<file path="src/rtl/flatten_buffer.sv">
// flatten_buffer: collects ROWS binarized feature-map rows (COLS bits each),
// one row per beat, into a single flat ROWS*COLS-bit vector and hands it to
// the final dense layer over a valid/ready handshake.
// Bit r*COLS+c of data_out is pixel (r,c).
// Build option: define FLATTEN_DBUF_EN for a ping-pong (two-bank) buffer that
// sustains one row per cycle; left undefined, a single bank is used with a
// LOAD/HOLD state machine.
module flatten_buffer #(
    parameter int ROWS = 14,
    parameter int COLS = 14,
    localparam int NUM_INPUTS = ROWS * COLS
) (
    input  logic                  clock,
    input  logic                  reset,
    input  logic                  row_valid,
    output logic                  row_ready,
    input  logic                  row_sof,
    input  logic [COLS-1:0]       row_data,
    output logic                  out_valid,
    input  logic                  out_ready,
    output logic [NUM_INPUTS-1:0] data_out,
    output logic                  sync_err
);

    localparam int CNT_W = (ROWS > 1) ? $clog2(ROWS) : 1;
    localparam logic [CNT_W-1:0] LAST_ROW = CNT_W'(ROWS - 1);

    logic [CNT_W-1:0] row_cnt_q, row_cnt_d;
    logic [CNT_W-1:0] slot;
    logic             sync_err_q, sync_err_d;
    logic             row_accept;
    logic             out_accept;
    logic             frame_done;

    assign row_accept = row_valid & row_ready;
    assign out_accept = out_valid & out_ready;
    assign sync_err   = sync_err_q;

    // Returns vec with the row at slot idx replaced by data.
    function automatic logic [NUM_INPUTS-1:0] put_row(
        input logic [NUM_INPUTS-1:0] vec,
        input logic [CNT_W-1:0]      idx,
        input logic [COLS-1:0]       data
    );
        logic [NUM_INPUTS-1:0] res;
        res = vec;
        for (int r = 0; r < ROWS; r++) begin
            if (idx == CNT_W'(r)) begin
                res[r*COLS +: COLS] = data;
            end
        end
        return res;
    endfunction

    // Row framing: pick the slot for the accepted beat, advance the counter,
    // and flag a mid-frame restart (the partial frame is abandoned and the
    // sof beat becomes row 0 of the new frame).
    always_comb begin
        row_cnt_d  = row_cnt_q;
        sync_err_d = sync_err_q;
        slot       = row_cnt_q;
        frame_done = 1'b0;
        if (row_accept) begin
            if (row_sof) begin
                slot      = '0;
                row_cnt_d = CNT_W'(1);
                if (row_cnt_q != '0) begin
                    sync_err_d = 1'b1;
                end
            end else if (row_cnt_q == LAST_ROW) begin
                row_cnt_d  = '0;
                frame_done = 1'b1;
            end else begin
                row_cnt_d = row_cnt_q + 1'b1;
            end
        end
    end

    // Framing registers; sync_err is sticky until reset.
    always_ff @(posedge clock or posedge reset) begin
        if (reset) begin
            row_cnt_q  <= '0;
            sync_err_q <= 1'b0;
        end else begin
            row_cnt_q  <= row_cnt_d;
            sync_err_q <= sync_err_d;
        end
    end

`ifdef FLATTEN_DBUF_EN

    logic [1:0][NUM_INPUTS-1:0] bank_q, bank_d;
    logic [1:0]                 full_q, full_d;
    logic                       wr_bank_q, wr_bank_d;
    logic                       rd_bank_q, rd_bank_d;

    assign row_ready = ~full_q[wr_bank_q];
    assign out_valid = full_q[rd_bank_q];
    assign data_out  = bank_q[rd_bank_q];

    // Ping-pong control: a completed frame flips the write bank, a consume
    // flips the read bank; a row write can never target the bank being
    // consumed, so both events may land on the same edge.
    always_comb begin
        bank_d    = bank_q;
        full_d    = full_q;
        wr_bank_d = wr_bank_q;
        rd_bank_d = rd_bank_q;
        if (row_accept) begin
            bank_d[wr_bank_q] = put_row(bank_q[wr_bank_q], slot, row_data);
        end
        if (out_accept) begin
            full_d[rd_bank_q] = 1'b0;
            rd_bank_d         = ~rd_bank_q;
        end
        if (frame_done) begin
            full_d[wr_bank_q] = 1'b1;
            wr_bank_d         = ~wr_bank_q;
        end
    end

    // Bank storage and pointers; reset discards everything buffered.
    always_ff @(posedge clock or posedge reset) begin
        if (reset) begin
            bank_q    <= '0;
            full_q    <= '0;
            wr_bank_q <= 1'b0;
            rd_bank_q <= 1'b0;
        end else begin
            bank_q    <= bank_d;
            full_q    <= full_d;
            wr_bank_q <= wr_bank_d;
            rd_bank_q <= rd_bank_d;
        end
    end

`else

    typedef enum logic {
        LOAD = 1'b0,
        HOLD = 1'b1
    } state_t;

    state_t                state_q, state_d;
    logic [NUM_INPUTS-1:0] bank_q, bank_d;

    assign row_ready = (state_q == LOAD);
    assign out_valid = (state_q == HOLD);
    assign data_out  = bank_q;

    // Single bank: fill during LOAD, present during HOLD until consumed.
    always_comb begin
        state_d = state_q;
        bank_d  = bank_q;
        if (row_accept) begin
            bank_d = put_row(bank_q, slot, row_data);
        end
        if (state_q == LOAD) begin
            if (frame_done) begin
                state_d = HOLD;
            end
        end else begin
            if (out_accept) begin
                state_d = LOAD;
            end
        end
    end

    // State and bank registers; reset discards any partial or held frame.
    always_ff @(posedge clock or posedge reset) begin
        if (reset) begin
            state_q <= LOAD;
            bank_q  <= '0;
        end else begin
            state_q <= state_d;
            bank_q  <= bank_d;
        end
    end

`endif

endmodule

</file>
<file path="config.mk">
export PLATFORM = asap7
export DESIGN_NAME = flatten_buffer
export DESIGN_NICKNAME = d
export VERILOG_FILES = /design/src/rtl/flatten_buffer.sv
export SDC_FILE = /design/constraint.sdc
export NUM_CORES = 1
export LEC_CHECK = 0
export CORE_ASPECT_RATIO = 1.5
export CORE_MARGIN = 1.5
export CORE_UTILIZATION = 60
export CORNER = WC
export CTS_CLUSTER_DIAMETER = 10
export DETAILED_ROUTE_END_ITERATION = 10
export DONT_BUFFER_PORTS = 1
export GPL_TIMING_DRIVEN = 0
export PLACE_DENSITY_LB_ADDON = 0.2
export REMOVE_ABC_BUFFERS = 1
export SYNTH_ARGS = -nofsm -noshare
export SYNTH_HDL_FRONTEND = slang
export SYNTH_SLANG_ARGS = --single-unit
</file>
<file path="constraint.sdc">
# times in ps, capacitances in fF
create_clock -name clock -period 1720 [get_ports clock]
set_clock_uncertainty 15 [all_clocks]
set_input_delay 344 -clock clock [delete_from_list [all_inputs] [get_ports clock]]
set_output_delay 344 -clock clock [all_outputs]
set_load 0.5 [all_outputs]
</file>
; Word-level counts from Yosys, hierarchy flattened
; Index checks and enable logic that the tools add are counted.
[word_totals]
out_inout_bits = 199
register_bits = 202
inputBits = 19
[classes]
n_reduce_logical = 17
eq_ne = 14
add_sub_neg = 1
mux = 10
bitwise_logic = 3
[ops]
columns = op, n
row1 = $eq 4x4->1 const B, 7
row2 = $reduce_and 2->1, 14
row3 = $eq 4x3->1 const B, 4
row4 = $mux 4, 4
row5 = $eq 4x2->1 const B, 2
row6 = $mux 1, 6
row7 = $add 4x1->4 const B, 1
row8 = $eq 4x1->1 const B, 1
row9 = $logic_not 4->1, 1
row10 = $reduce_bool 4->1, 1
row11 = $reduce_and 3->1, 1
row12 = $and 1x1->1, 2
row13 = $not 1->1, 1

; Logic depth before layout (Yosys ltp)
; Gate-level depths: netlist of the first run.
[logic_depth]
depth_word = 6
mapped_depth = 7
mapped_depth_nobuf = 4

; Worst setup path before layout of the first run
; OpenSTA, ideal clock, no wires.
[synth_path]
kind = input to register
from = input row_sof
to = register bank_q[140], in the netlist data_out[140]
path_slack_ps = 1063.6
cell_stages = 7
arrival_time_ps = 607.3
required_time_ps = 1670.9
setup_time_ps = 34.1
path_cell_list = BUFx6f -> OR2x6 -> OR5x1 -> BUFx6f -> BUFx12f -> NAND2x1 -> OA21x2
[synth_via]
elab_chain_len = 4
[synth_rtl]
columns = element, line_no
row1 = from (decl), 17  ; input logic row_sof,
row2 = $mux 4, 64  ; if (row_sof) begin
row3 = $mux 4, 63  ; if (row_accept) begin
row4 = $eq 4x4->1, 48  ; if (idx == CNT_W'(r)) begin
row5 = $reduce_and 2->1 (no source line), n/a
row6 = to (signal assigned), 176  ; bank_q <= bank_d;
row7 = to (decl), 145  ; logic [NUM_INPUTS-1:0] bank_q, bank_d;
; No other way between the ends.
; A chain may end at the register's enable or synchronous reset.

; Worst setup path in the final report of the first run
[layout_path]
from = register state_q, in the netlist out_valid
to = output out_valid
[layout_rtl]
columns = element, line_no
row1 = from (decl), 144  ; state_t state_q, state_d;
row2 = from (signal assigned), 175  ; state_q <= state_d;
row3 = to (decl), 19  ; output logic out_valid,
; No word-level cell between the ends.

==> results of run 1 <==
[per-layer routing]
layer  GRT usage, %  vias up
M2             23.0     4812
M6                0        0
M7                0        -
M1                -     2967
M5             2.92        0
M3             23.9      725
M4             3.93      165
[per-stage QoR]
stage | power [mW] | worst slack (ps)
detailed placement | 0.286 | 1017
global route | 0.379 | 1050
CTS | 0.367 | 1062
floorplan | 0.268 | 385
finish | 0.367 | 1066
global placement | 0.285 | 116
[cell families (layout without fill, tap and decap cells)]
group           Yosys count  after routing  synth area share [%]
buf+inv                 266            275                  11.4
compound gates          249            249                  18.6
other cells               1            202                0.0328
simple gates            187            187                  12.6
flops                   202            202                  57.4
[path summary, 6_finish.rpt]
check / startpoint / end / slack [ps] / cells after the start
worst max-delay path: out_valid$_DFF_PP0_ / out_valid / 1066 / 1
worst min-delay path: sync_err$_DFFE_PP0P_ / sync_err$_DFFE_PP0P_ / 66 / 1
worst max register to register: row_cnt_q[0]$_DFFE_PP0P_ / data_out[92]$_DFFE_PP0P_ / 1176 / 7
worst min register to register: sync_err$_DFFE_PP0P_ / sync_err$_DFFE_PP0P_ / 66 / 1
max in group asynchronous: reset / data_out[133]$_DFFE_PP0P_ / 1281 / 4
min in group asynchronous: reset / data_out[141]$_DFFE_PP0P_ / 186 / 1
[state kept, by name (all words and copies together), names as in the netlist]
name / cells
out_valid: 1
data_out: 196
row_cnt_q: 4
sync_err: 1
[Yosys cell counts (all sizes together)]
master	instances	area, sq um
NAND2	133	11.7
INV	204	8.92
AND3	2	0.175
OR5	4	0.467
AND2	4	0.350
TIEHI	1	0.0437
AND4	3	0.306
AO32	1	0.117
OR4	5	0.510
OR2	2	0.262
AOI21	1	0.117
OA211	2	0.233
OAI21	2	0.233
NOR2	1	0.0875
OA21	198	20.2
DFFASRHQN	202	76.6
OR3	33	2.90
AO21	45	3.94
BUF	62	6.24
[power groups by stage]
stage          Clock, mW  Combinational (mW)  Sequential [mW]
2_1_floorplan          0              0.0905            0.178
6_report          0.0819               0.108            0.177
3_3_place_gp           0               0.104            0.181
5_1_grt           0.0852               0.115            0.179
4_1_cts           0.0820               0.108            0.177
3_5_place_dp           0               0.108            0.179
[placed cells by master, fill, tap and decap left out, types with 5 or more instances in the layout]
cell,synthesis,layout
OR4x1_ASAP7_75t_R,5,5
TIEHIx1_ASAP7_75t_R,1,202
NAND2x1_ASAP7_75t_R,132,132
OA21x2_ASAP7_75t_R,198,198
BUFx2_ASAP7_75t_R,30,7
BUFx8_ASAP7_75t_R,0,24
OR3x1_ASAP7_75t_R,32,32
BUFx16f_ASAP7_75t_R,0,5
AO21x1_ASAP7_75t_R,45,45
DFFASRHQNx1_ASAP7_75t_R,202,202
BUFx6f_ASAP7_75t_R,10,28
INVx1_ASAP7_75t_R,204,203
[layout make-up]
cell class,instances,area [sq um]
sequential,202,76.6
timing repair buffer,33,5.69
fill,1149,68.7
tap,134,3.91
inverter,204,8.97
clock inverter,3,0.262
clock buffer,35,5.22
tie,202,8.84
multi-input combinational,436,41.6
==> flow_results.xml, run 1 <==
<?xml version="1.0" encoding="UTF-8"?>
<metrics>
  <group name="placed_design">
    <metric name="post-place-cells" unit="">1209</metric>
    <metric name="post-dp-hpwl" unit="microns">2130</metric>
    <metric name="gp_congestion" unit="">0.559</metric>
    <metric name="port_buffers" unit="">0</metric>
    <metric name="placed_cell_area" unit="sq um">145</metric>
  </group>
  <group name="timing">
    <metric name="finalMaxSlewViolations" unit="">0</metric>
    <metric name="hold_viol" unit="">0</metric>
    <metric name="timing.final.crit_share" unit="%">38.0</metric>
    <metric name="rsz_0062_raised_after_global_routing" unit="">false</metric>
    <metric name="setup-violations-final" unit="">0</metric>
    <metric name="max_clock_freq" unit="MHz">1530</metric>
    <metric name="final.min_clock_period" unit="ps">654</metric>
    <metric name="hold-worst-slack" unit="ps">65.9</metric>
    <metric name="worst_slew_margin_rel" unit="%">43.5</metric>
    <metric name="worstMarginPinSlew" unit="ps">181</metric>
    <metric name="setup-tns-final" unit="ps">0</metric>
  </group>
  <group name="critical_path">
    <metric name="critical_path_peak_fanout" unit="">5</metric>
    <metric name="max_stage_delay_cell_worst_path" unit="">DFFASRHQNx1_ASAP7_75t_R</metric>
    <metric name="timing.critical_path.to_type" unit="">output pin</metric>
    <metric name="slowest_delay" unit="ps">129</metric>
    <metric name="worstPathCellList" unit="">INVx1</metric>
    <metric name="criticalPathCategory" unit="">reg -&gt; out</metric>
    <metric name="critical_path_required" unit="ps">1361</metric>
    <metric name="family_with_the_most_delay_on_the_worst_path" unit="">flip-flops</metric>
    <metric name="worst-path-buf-inv" unit="">1</metric>
    <metric name="crit_path_start_kind" unit="">flip-flop</metric>
    <metric name="arrival" unit="ps">295</metric>
  </group>
  <group name="grt">
    <metric name="grt_use_total" unit="%">11.0</metric>
    <metric name="grt.overflow.total" unit="">0</metric>
    <metric name="maximum_number_of_pins_on_one_net_before_global_route_repair" unit="">42</metric>
    <metric name="grt_pass1_vias" unit="">7740</metric>
    <metric name="grt_first_pass_wirelength" unit="microns">4500</metric>
  </group>
  <group name="finish">
    <metric name="utilization" unit="%">68.7</metric>
    <metric name="share_of_final_layout_standard_cells_stronger_than_drive_strength_1" unit="%">25.1</metric>
    <metric name="final_area" unit="sq um">151</metric>
    <metric name="antenna-diode-count" unit="">0</metric>
    <metric name="nets_final" unit="">1121</metric>
    <metric name="area_delta_synth_final" unit="%">13.2</metric>
    <metric name="finish.cell_count_without_fillers" unit="">1249</metric>
  </group>
  <group name="synth">
    <metric name="post_synth_inst_count" unit="">905</metric>
    <metric name="synth.ff_latch_count" unit="">202</metric>
    <metric name="post_synth_num_cell_types" unit="">26</metric>
    <metric name="post_synth.cell_area_avg" unit="sq um">0.147</metric>
    <metric name="ys.warnings.count" unit="">1</metric>
    <metric name="yosysSeqAreaShare" unit="%">57.4</metric>
    <metric name="synth_area" unit="sq um">133</metric>
  </group>
  <group name="clocking">
    <metric name="clk_root_buffer_cell" unit="">BUFx4_ASAP7_75t_R</metric>
    <metric name="cts_buffer_depth" unit="">3</metric>
    <metric name="cts_tree" unit="">done</metric>
    <metric name="path_clk_slew" unit="ps">24</metric>
    <metric name="clock_latency" unit="ps">138</metric>
    <metric name="cts_num_sinks" unit="">202</metric>
    <metric name="cts_made_buffers" unit="">23</metric>
    <metric name="cts_setup_buffers" unit="">0</metric>
    <metric name="resize_count_post_cts" unit="">0</metric>
    <metric name="post_cts_hold_buffer_count" unit="">0</metric>
    <metric name="h_tree_levels" unit="">1</metric>
  </group>
  <group name="drt">
    <metric name="routed_wirelength" unit="microns">3050</metric>
    <metric name="dr.max_layer_used" unit="">M5</metric>
    <metric name="vias" unit="">8669</metric>
    <metric name="avgRoutedWirePerCell" unit="microns">2.44</metric>
    <metric name="routedLengthm2" unit="microns">935</metric>
    <metric name="wl_m4" unit="microns">415</metric>
    <metric name="route.detailed.drc" unit="">0</metric>
    <metric name="detail_route.iter0.violations" unit="">291</metric>
    <metric name="detail_route.vias_per_cell" unit="">6.94</metric>
    <metric name="drt.antenna.violating_nets" unit="">0</metric>
    <metric name="drtPass1Iterations" unit="">4</metric>
    <metric name="m3_length" unit="microns">1560</metric>
  </group>
  <group name="floorplanning">
    <metric name="die_w" unit="microns">15.2</metric>
    <metric name="floorplan.initialDensity" unit="%">60.7</metric>
    <metric name="floorplan.die_area" unit="sq um">323</metric>
    <metric name="io-pin-count" unit="">218</metric>
    <metric name="placement_rows" unit="">67</metric>
    <metric name="die_h" unit="microns">21.3</metric>
    <metric name="design.core.area" unit="sq um">220</metric>
  </group>
  <group name="status">
    <metric name="run_status" unit="">complete, no violations</metric>
  </group>
  <group name="worst_hold_path">
    <metric name="hold_class" unit="">reg -&gt; reg</metric>
  </group>
  <group name="pwr">
    <metric name="swShare" unit="%">29.0</metric>
    <metric name="power.clock.fraction" unit="%">22.3</metric>
    <metric name="sequentialPowerShare" unit="%">48.2</metric>
    <metric name="power_frac_comb" unit="%">29.5</metric>
    <metric name="power_per_cell_area" unit="nW/um^2">2430</metric>
    <metric name="static_power_due_to_leakage" unit="nW">1450</metric>
    <metric name="internal_power_contribution" unit="mW">0.259</metric>
    <metric name="power.switching" unit="mW">0.106</metric>
    <metric name="ir_drop" unit="mV">0.612</metric>
  </group>
  <group name="flow_run">
    <metric name="max_cap_viol_count" unit="">0</metric>
  </group>
</metrics>
(Power assumes the default switching activity.)
==> inputs of run 2 (changes only) <==
--- a/config.mk
+++ b/config.mk
@@ -5,9 +5,10 @@
 export SDC_FILE = /design/constraint.sdc
 export NUM_CORES = 1
 export LEC_CHECK = 0
+export ABC_AREA = 1
 export CORE_ASPECT_RATIO = 1.5
 export CORE_MARGIN = 1.5
-export CORE_UTILIZATION = 60
+export CORE_UTILIZATION = 57
 export CORNER = WC
 export CTS_CLUSTER_DIAMETER = 10
 export DETAILED_ROUTE_END_ITERATION = 10
==> constraint.sdc (replaced) <==
# times in ps, capacitances in fF
create_clock -name clock -period 560 [get_ports clock]
set_clock_uncertainty 15 [all_clocks]
set_input_delay 112 -clock clock [delete_from_list [all_inputs] [get_ports clock]]
set_output_delay 112 -clock clock [all_outputs]
set_load 0.5 [all_outputs]
==> flow_results.xml, run 2 <==
<?xml version="1.0" encoding="UTF-8"?>
<metrics>
  <group name="placed_design">
    <metric name="post-place-ws" unit="ps">-24.2</metric>
    <metric name="gp_congestion" unit="">0.549</metric>
    <metric name="placed_cell_area" unit="sq um">161</metric>
    <metric name="port_buffers" unit="">0</metric>
    <metric name="post-dp-hpwl" unit="microns">2500</metric>
  </group>
  <group name="synth">
    <metric name="yosysTopAreaCellShare" unit="%">52.1</metric>
    <metric name="synth-async-reset-ratio" unit="%">100</metric>
    <metric name="synth.ff_latch_count" unit="">202</metric>
    <metric name="yosys-top-cells-area" unit="">DFFASRHQNx1_ASAP7_75t_R, OAI21x1_ASAP7_75t_R, INVx1_ASAP7_75t_R, NAND2x1_ASAP7_75t_R, NAND3x1_ASAP7_75t_R</metric>
    <metric name="post_synth.cell_area_avg" unit="sq um">0.147</metric>
    <metric name="yosys.area.top_type" unit="">DFFASRHQNx1_ASAP7_75t_R</metric>
    <metric name="post_synth_inst_count" unit="">997</metric>
    <metric name="ys.warnings.count" unit="">1</metric>
    <metric name="top_ff_cell_synth" unit="">DFFASRHQNx1_ASAP7_75t_R</metric>
    <metric name="synth_most_common_cell" unit="">OAI21x1_ASAP7_75t_R</metric>
    <metric name="yosysSeqAreaShare" unit="%">52.1</metric>
    <metric name="yosys-top-cells-count" unit="">OAI21x1_ASAP7_75t_R, INVx1_ASAP7_75t_R, DFFASRHQNx1_ASAP7_75t_R</metric>
    <metric name="post_synth_num_cell_types" unit="">20</metric>
    <metric name="synth_area" unit="sq um">147</metric>
  </group>
  <group name="finish">
    <metric name="final_area" unit="sq um">171</metric>
    <metric name="multi_input_area" unit="sq um">55.3</metric>
    <metric name="area_delta_synth_final" unit="%">16.3</metric>
    <metric name="share_of_final_layout_standard_cells_stronger_than_drive_strength_1" unit="%">12.0</metric>
    <metric name="antenna-diode-count" unit="">0</metric>
    <metric name="layout_common_cells" unit="">OAI21x1_ASAP7_75t_R, INVx1_ASAP7_75t_R, DFFASRHQNx1_ASAP7_75t_R, TIEHIx1_ASAP7_75t_R, NAND2x1_ASAP7_75t_R</metric>
    <metric name="fillers" unit="">1358</metric>
    <metric name="largest_reg_flops" unit="">196</metric>
    <metric name="nets_final" unit="">1251</metric>
    <metric name="most_common_library_cell_in_the_layout_ignoring_fill_and_taps" unit="">OAI21x1_ASAP7_75t_R</metric>
    <metric name="sequential_cell_area" unit="sq um">76.6</metric>
  </group>
  <group name="floorplanning">
    <metric name="die_w" unit="microns">16.1</metric>
    <metric name="floorplan.die_area" unit="sq um">365</metric>
    <metric name="placement_rows" unit="">72</metric>
    <metric name="design.core.area" unit="sq um">254</metric>
    <metric name="die_h" unit="microns">22.7</metric>
    <metric name="floorplan.initialDensity" unit="%">57.8</metric>
    <metric name="io-pin-count" unit="">218</metric>
  </group>
  <group name="clocking">
    <metric name="clock_latency" unit="ps">137</metric>
    <metric name="cts_num_sinks" unit="">202</metric>
    <metric name="cts_made_buffers" unit="">23</metric>
    <metric name="h_tree_levels" unit="">1</metric>
    <metric name="clk_root_buffer_cell" unit="">BUFx4_ASAP7_75t_R</metric>
    <metric name="cts_tree" unit="">done</metric>
    <metric name="cts_buffer_depth" unit="">3</metric>
    <metric name="path_clk_slew" unit="ps">25</metric>
  </group>
  <group name="drt">
    <metric name="avgRoutedWirePerCell" unit="microns">2.45</metric>
    <metric name="detail_route.iter0.violations" unit="">202</metric>
    <metric name="detail_route.vias_per_cell" unit="">7.02</metric>
    <metric name="routed_wirelength" unit="microns">3400</metric>
    <metric name="route.detailed.drc" unit="">0</metric>
    <metric name="drtPass1Iterations" unit="">4</metric>
    <metric name="vias" unit="">9743</metric>
    <metric name="drt.antenna.violating_nets" unit="">0</metric>
  </group>
  <group name="critical_path">
    <metric name="crit_path_start_kind" unit="">flip-flop</metric>
    <metric name="reg2reg_setup_slack" unit="ps">12</metric>
    <metric name="critical_path_required" unit="ps">666</metric>
    <metric name="arrival" unit="ps">654</metric>
    <metric name="timing.critical_path.to_type" unit="">flip-flop</metric>
    <metric name="criticalPathCategory" unit="">reg -&gt; reg</metric>
    <metric name="timing.reg2reg.worst_path_depth" unit="">5</metric>
    <metric name="launch_instance_of_the_worst_register_to_register_path" unit="">row_cnt_q[3]$_DFFE_PP0P_</metric>
    <metric name="critical_path_peak_fanout" unit="">14</metric>
    <metric name="crit-reg2reg-capture" unit="">data_out[132]$_DFFE_PP0P_</metric>
  </group>
  <group name="timing">
    <metric name="rsz_0062_raised_after_global_routing" unit="">true</metric>
    <metric name="worstMarginPinSlew" unit="ps">288</metric>
    <metric name="hold_viol" unit="">0</metric>
    <metric name="worst_slew_margin_rel" unit="%">10.0</metric>
    <metric name="final.min_clock_period" unit="ps">548</metric>
    <metric name="setup_slack" unit="ps">12.1</metric>
    <metric name="timing.final.crit_share" unit="%">97.8</metric>
    <metric name="finalMaxSlewViolations" unit="">0</metric>
    <metric name="setup-violations-final" unit="">0</metric>
    <metric name="hold-worst-slack" unit="ps">11.1</metric>
    <metric name="max_clock_freq" unit="MHz">1830</metric>
  </group>
  <group name="flow_run">
    <metric name="max_cap_viol_count" unit="">0</metric>
  </group>
  <group name="worst_hold_path">
    <metric name="min_path_cells" unit="">3</metric>
    <metric name="hold_class" unit="">in -&gt; reg</metric>
    <metric name="min_delay_worst_endpoint" unit="">data_out[59]$_DFFE_PP0P_</metric>
    <metric name="hold_path_startpoint" unit="">row_data[3]</metric>
  </group>
  <group name="grt">
    <metric name="grt_pass1_vias" unit="">8594</metric>
    <metric name="grt_first_pass_wirelength" unit="microns">5100</metric>
    <metric name="grt.overflow.total" unit="">0</metric>
    <metric name="maximum_number_of_pins_on_one_net_before_global_route_repair" unit="">39</metric>
    <metric name="grt_use_total" unit="%">11.0</metric>
  </group>
  <group name="status">
    <metric name="run_status" unit="">complete, no violations</metric>
  </group>
  <group name="pwr">
    <metric name="static_power_due_to_leakage" unit="nW">1590</metric>
    <metric name="total_power_of_the_final_layout" unit="mW">1.22</metric>
    <metric name="power_per_cell_area" unit="nW/um^2">7170</metric>
    <metric name="ir_drop" unit="mV">1.99</metric>
  </group>
</metrics>
==> run 2: changes by cell type after synthesis, sizes merged, moves of 13 or more <==
cell	before	now
AO21	45	58
INV	204	224
NAND2	133	112
NAND3	0	33
OA21	198	0
OAI21	2	267
OR3	33	1
==> run 2: layout make-up <==
| class | instances | share of cell area (%) |
|---|---|---|
| clock inverter | 1 | 0.0597 |
| timing repair buffer | 79 | 6.11 |
| multi-input combinational | 500 | 32.4 |
| sequential | 202 | 44.8 |
| tie | 202 | 5.17 |
| inverter | 224 | 5.81 |
| tap | 144 | 2.46 |
| clock buffer | 36 | 3.19 |
==> run 2: stage by stage <==
stage               std cells  util [%]  setup TNS, ps
floorplan                1128         -        -145686
global placement         1272      60.6        -224739
detailed placement       1310      63.6          -1389
CTS                      1374      66.8          -4.27
global route             1388      67.3          -59.8
finish                   1388      67.3              0
==> run 2: cells by family (layout without fill, tap and decap cells) <==
family | after synthesis | after routing | synth area share, %
buffers and inverters | 294 | 340 | 10.7
and+or+nand+nor | 168 | 168 | 11.9
AOI/OAI and AO/OA | 331 | 331 | 25.1
DFF | 202 | 202 | 52.1
other | 1 | 202 | 0.0298
xor gates and xnor gates | 1 | 1 | 0.109
==> run 2: repair_timing <==
item / in CTS / in global routing
setup endpoints to repair: 110 / 44
resized for setup: 8 / 3
hold endpoints to repair: 102 / 22
hold buffers: 25 / 9
pin swaps: 2 / 1
setup buffers: 2 / 5
==> run 2: worst max-delay path by stage <==
stage                        startpoint                         to  slack, ps  cells past startpoint
3_5_place_dp        out_valid$_DFF_PP0_   data_out[80]$_DFFE_PP0P_        -24                     10
2_1_floorplan                     reset    data_out[0]$_DFFE_PP0P_       -543                      1
4_1_cts             out_valid$_DFF_PP0_   data_out[38]$_DFFE_PP0P_         -2                      7
5_1_grt        row_cnt_q[3]$_DFFE_PP0P_  data_out[130]$_DFFE_PP0P_         -9                      5
3_3_place_gp                      reset   data_out[91]$_DFFE_PP0P_       -825                      1
6_report       row_cnt_q[3]$_DFFE_PP0P_  data_out[132]$_DFFE_PP0P_         12                      5
==> run 2: power breakdown <==
group	total, mW	switching, mW	internal (mW)
Sequential	0.513	0.0488	0.463
Combinational	0.455	0.294	0.160
Clock	0.257	0.113	0.143
Total	1.22	0.456	0.767
==> run 2: layer usage <==
metal  vias to the layer above  wire [microns]  global-route usage (%)  part of all wire [%]
M1                        3338               -                       -                     -
M2                        5539            1040                    22.7                    31
M3                         719            1770                    24.0                    52
M4                         147             450                    4.46                    13
M5                           0             146                    2.75                   4.3
M6                           0               0                       0                     0
M7                           -               0                       0                     0
==> run 2: worst max-delay path, cell delays in order (launching register included) <==
cell	delay, ps
DFFASRHQNx1_ASAP7_75t_R	136
INVx2_ASAP7_75t_R	39
NAND2x2_ASAP7_75t_R	71
INVx1_ASAP7_75t_R	68
NAND3x1_ASAP7_75t_R	150
OAI21x1_ASAP7_75t_R	38
==> inputs of run 3 (changes only) <==
--- a/config.mk
+++ b/config.mk
@@ -6,9 +6,11 @@
 export NUM_CORES = 1
 export LEC_CHECK = 0
 export ABC_AREA = 1
+export CELL_PAD_IN_SITES_DETAIL_PLACEMENT = 2
+export CELL_PAD_IN_SITES_GLOBAL_PLACEMENT = 2
 export CORE_ASPECT_RATIO = 1.5
 export CORE_MARGIN = 1.5
-export CORE_UTILIZATION = 57
+export CORE_UTILIZATION = 38
 export CORNER = WC
 export CTS_CLUSTER_DIAMETER = 10
 export DETAILED_ROUTE_END_ITERATION = 10
==> flow_results.xml, run 3 (synthesis results as in run 2) <==
<?xml version="1.0" encoding="UTF-8"?>
<metrics>
  <group name="clocking">
    <metric name="cts_made_buffers" unit="">13</metric>
    <metric name="cts_tree" unit="">done</metric>
    <metric name="cts_buffer_depth" unit="">3</metric>
    <metric name="h_tree_levels" unit="">1</metric>
    <metric name="clock_latency" unit="ps">115</metric>
    <metric name="path_clk_slew" unit="ps">23</metric>
    <metric name="cts_num_sinks" unit="">202</metric>
    <metric name="clk_root_buffer_cell" unit="">BUFx8_ASAP7_75t_R</metric>
  </group>
  <group name="critical_path">
    <metric name="launch_instance_of_the_worst_register_to_register_path" unit="">row_cnt_q[2]$_DFFE_PP0P_</metric>
    <metric name="timing.critical_path.to_type" unit="">flip-flop</metric>
    <metric name="critical_path_peak_fanout" unit="">13</metric>
    <metric name="reg2reg_setup_slack" unit="ps">19</metric>
    <metric name="criticalPathCategory" unit="">reg -&gt; reg</metric>
    <metric name="crit-reg2reg-capture" unit="">data_out[101]$_DFFE_PP0P_</metric>
    <metric name="timing.reg2reg.worst_path_depth" unit="">9</metric>
    <metric name="arrival" unit="ps">627</metric>
    <metric name="critical_path_required" unit="ps">646</metric>
    <metric name="crit_path_start_kind" unit="">flip-flop</metric>
  </group>
  <group name="placed_design">
    <metric name="gp_congestion" unit="">0.535</metric>
    <metric name="post-dp-hpwl" unit="microns">2950</metric>
    <metric name="port_buffers" unit="">0</metric>
  </group>
  <group name="pwr">
    <metric name="ir_drop" unit="mV">4.34</metric>
    <metric name="static_power_due_to_leakage" unit="nW">1620</metric>
    <metric name="power_per_cell_area" unit="nW/um^2">7190</metric>
    <metric name="total_power_of_the_final_layout" unit="mW">1.23</metric>
  </group>
  <group name="floorplanning">
    <metric name="floorplan.die_area" unit="sq um">516</metric>
    <metric name="design.core.area" unit="sq um">381</metric>
    <metric name="placement_rows" unit="">88</metric>
    <metric name="die_h" unit="microns">27.1</metric>
    <metric name="die_w" unit="microns">19.1</metric>
    <metric name="floorplan.initialDensity" unit="%">38.5</metric>
    <metric name="io-pin-count" unit="">218</metric>
  </group>
  <group name="drt">
    <metric name="wl_m4" unit="microns">481</metric>
    <metric name="routedLengthm2" unit="microns">1400</metric>
    <metric name="m3_length" unit="microns">1910</metric>
    <metric name="detail_route.iter0.violations" unit="">182</metric>
    <metric name="routed_wirelength" unit="microns">3900</metric>
    <metric name="detail_route.vias_per_cell" unit="">6.88</metric>
    <metric name="route.detailed.drc" unit="">0</metric>
    <metric name="avgRoutedWirePerCell" unit="microns">2.79</metric>
    <metric name="drtPass1Iterations" unit="">4</metric>
    <metric name="drt.antenna.violating_nets" unit="">0</metric>
    <metric name="vias" unit="">9601</metric>
  </group>
  <group name="finish">
    <metric name="multi_input_area" unit="sq um">55.0</metric>
    <metric name="fillers" unit="">2327</metric>
    <metric name="layout_common_cells" unit="">OAI21x1_ASAP7_75t_R, INVx1_ASAP7_75t_R, DFFASRHQNx1_ASAP7_75t_R, TIEHIx1_ASAP7_75t_R, NAND2x1_ASAP7_75t_R</metric>
    <metric name="share_of_final_layout_standard_cells_stronger_than_drive_strength_1" unit="%">9.84</metric>
    <metric name="most_common_library_cell_in_the_layout_ignoring_fill_and_taps" unit="">OAI21x1_ASAP7_75t_R</metric>
    <metric name="antenna-diode-count" unit="">0</metric>
    <metric name="largest_reg_flops" unit="">196</metric>
    <metric name="area_delta_synth_final" unit="%">16.6</metric>
    <metric name="nets_final" unit="">1233</metric>
    <metric name="sequential_cell_area" unit="sq um">76.6</metric>
  </group>
  <group name="timing">
    <metric name="max_clock_freq" unit="MHz">1850</metric>
    <metric name="worstMarginPinSlew" unit="ps">296</metric>
    <metric name="timing.final.crit_share" unit="%">96.5</metric>
    <metric name="finalMaxSlewViolations" unit="">0</metric>
    <metric name="hold_viol" unit="">0</metric>
    <metric name="setup-violations-final" unit="">0</metric>
    <metric name="worst_slew_margin_rel" unit="%">7.65</metric>
    <metric name="rsz_0062_raised_after_global_routing" unit="">false</metric>
    <metric name="final.min_clock_period" unit="ps">541</metric>
    <metric name="setup-tns-final" unit="ps">0</metric>
  </group>
  <group name="grt">
    <metric name="grt_use_total" unit="%">8.97</metric>
    <metric name="grt_first_pass_wirelength" unit="microns">5790</metric>
    <metric name="maximum_number_of_pins_on_one_net_before_global_route_repair" unit="">38</metric>
    <metric name="grt_pass1_vias" unit="">9009</metric>
    <metric name="grt.overflow.total" unit="">0</metric>
  </group>
  <group name="worst_hold_path">
    <metric name="hold_class" unit="">in -&gt; async</metric>
  </group>
  <group name="flow_run">
    <metric name="max_cap_viol_count" unit="">0</metric>
  </group>
  <group name="status">
    <metric name="run_status" unit="">complete, no violations</metric>
  </group>
</metrics>
-- run 3: worst max-delay path by stage --
stage,to,from
final,data_out[101]$_DFFE_PP0P_,row_cnt_q[2]$_DFFE_PP0P_
after global routing,data_out[101]$_DFFE_PP0P_,row_cnt_q[2]$_DFFE_PP0P_
after CTS,data_out[19]$_DFFE_PP0P_,row_cnt_q[2]$_DFFE_PP0P_
after detailed placement,data_out[146]$_DFFE_PP0P_,out_valid$_DFF_PP0_
after global placement,data_out[168]$_DFFE_PP0P_,reset
after floorplan,data_out[0]$_DFFE_PP0P_,reset
-- run 3: power by group --
| part | switching (mW) | leakage (nW) | internal, mW |
|---|---|---|---|
| logic | 0.296 | 1050 | 0.164 |
| registers | 0.0501 | 468 | 0.463 |
| clock network | 0.121 | 102 | 0.134 |
-- run 3: critical path: stages (launching register included) --
cell	delay [ps]
DFFASRHQNx1_ASAP7_75t_R	142
INVx2_ASAP7_75t_R	40
NAND2x2_ASAP7_75t_R	41
BUFx12f_ASAP7_75t_R	45
BUFx6f_ASAP7_75t_R	41
INVx2_ASAP7_75t_R	27
NAND3x1_ASAP7_75t_R	66
BUFx6f_ASAP7_75t_R	50
BUFx6f_ASAP7_75t_R	33
OAI21x1_ASAP7_75t_R	17
-- run 3: metrics by stage --
step / std cells / utilization, % / setup WS, ps / hold slack [ps] / cell area, sq um
floorplan: 1128 / - / -543 / 64.6 / 150
global placement: 1304 / 40.7 / -901 / 67.8 / 155
detailed placement: 1351 / 43.1 / -75.2 / 67.8 / 164
CTS: 1390 / 44.8 / -6.28 / 5.12 / 171
global route: 1396 / 44.9 / 0.249 / 2.73 / 171
finish: 1396 / 44.9 / 19.3 / 6.27 / 171
-- run 3: layout make-up --
cell class | instances | area share (%)
clock buffers | 17 | 2.62
clock inverters | 4 | 0.230
inverters | 224 | 5.80
multi-input cells | 500 | 32.1
flip-flops and latches | 202 | 44.7
well taps | 176 | 3.00
tie cells | 202 | 5.16
repair buffers | 71 | 6.36
-- run 3: per-layer routing --
| metal | track usage, % | vias up | part of all wire, % |
|---|---|---|---|
| M2 | 18.8 | 5727 | 36 |
| M7 | 0 | - | 0 |
| M5 | 1.68 | 0 | 2.8 |
| M6 | 0 | 0 | 0 |
| M4 | 4.85 | 103 | 12 |
| M1 | - | 3298 | - |
| M3 | 18.5 | 473 | 49 |
-- run 3: what timing repair did --
action / in CTS / in global routing
setup endpoints to repair: 55 / 73
setup buffers: 2 / 6
pin swaps: 1 / 1
hold endpoints to repair: 102 / 0
hold buffers: 16 / 0
gates resized for setup: 4 / 3
gates cloned: 0 / 0
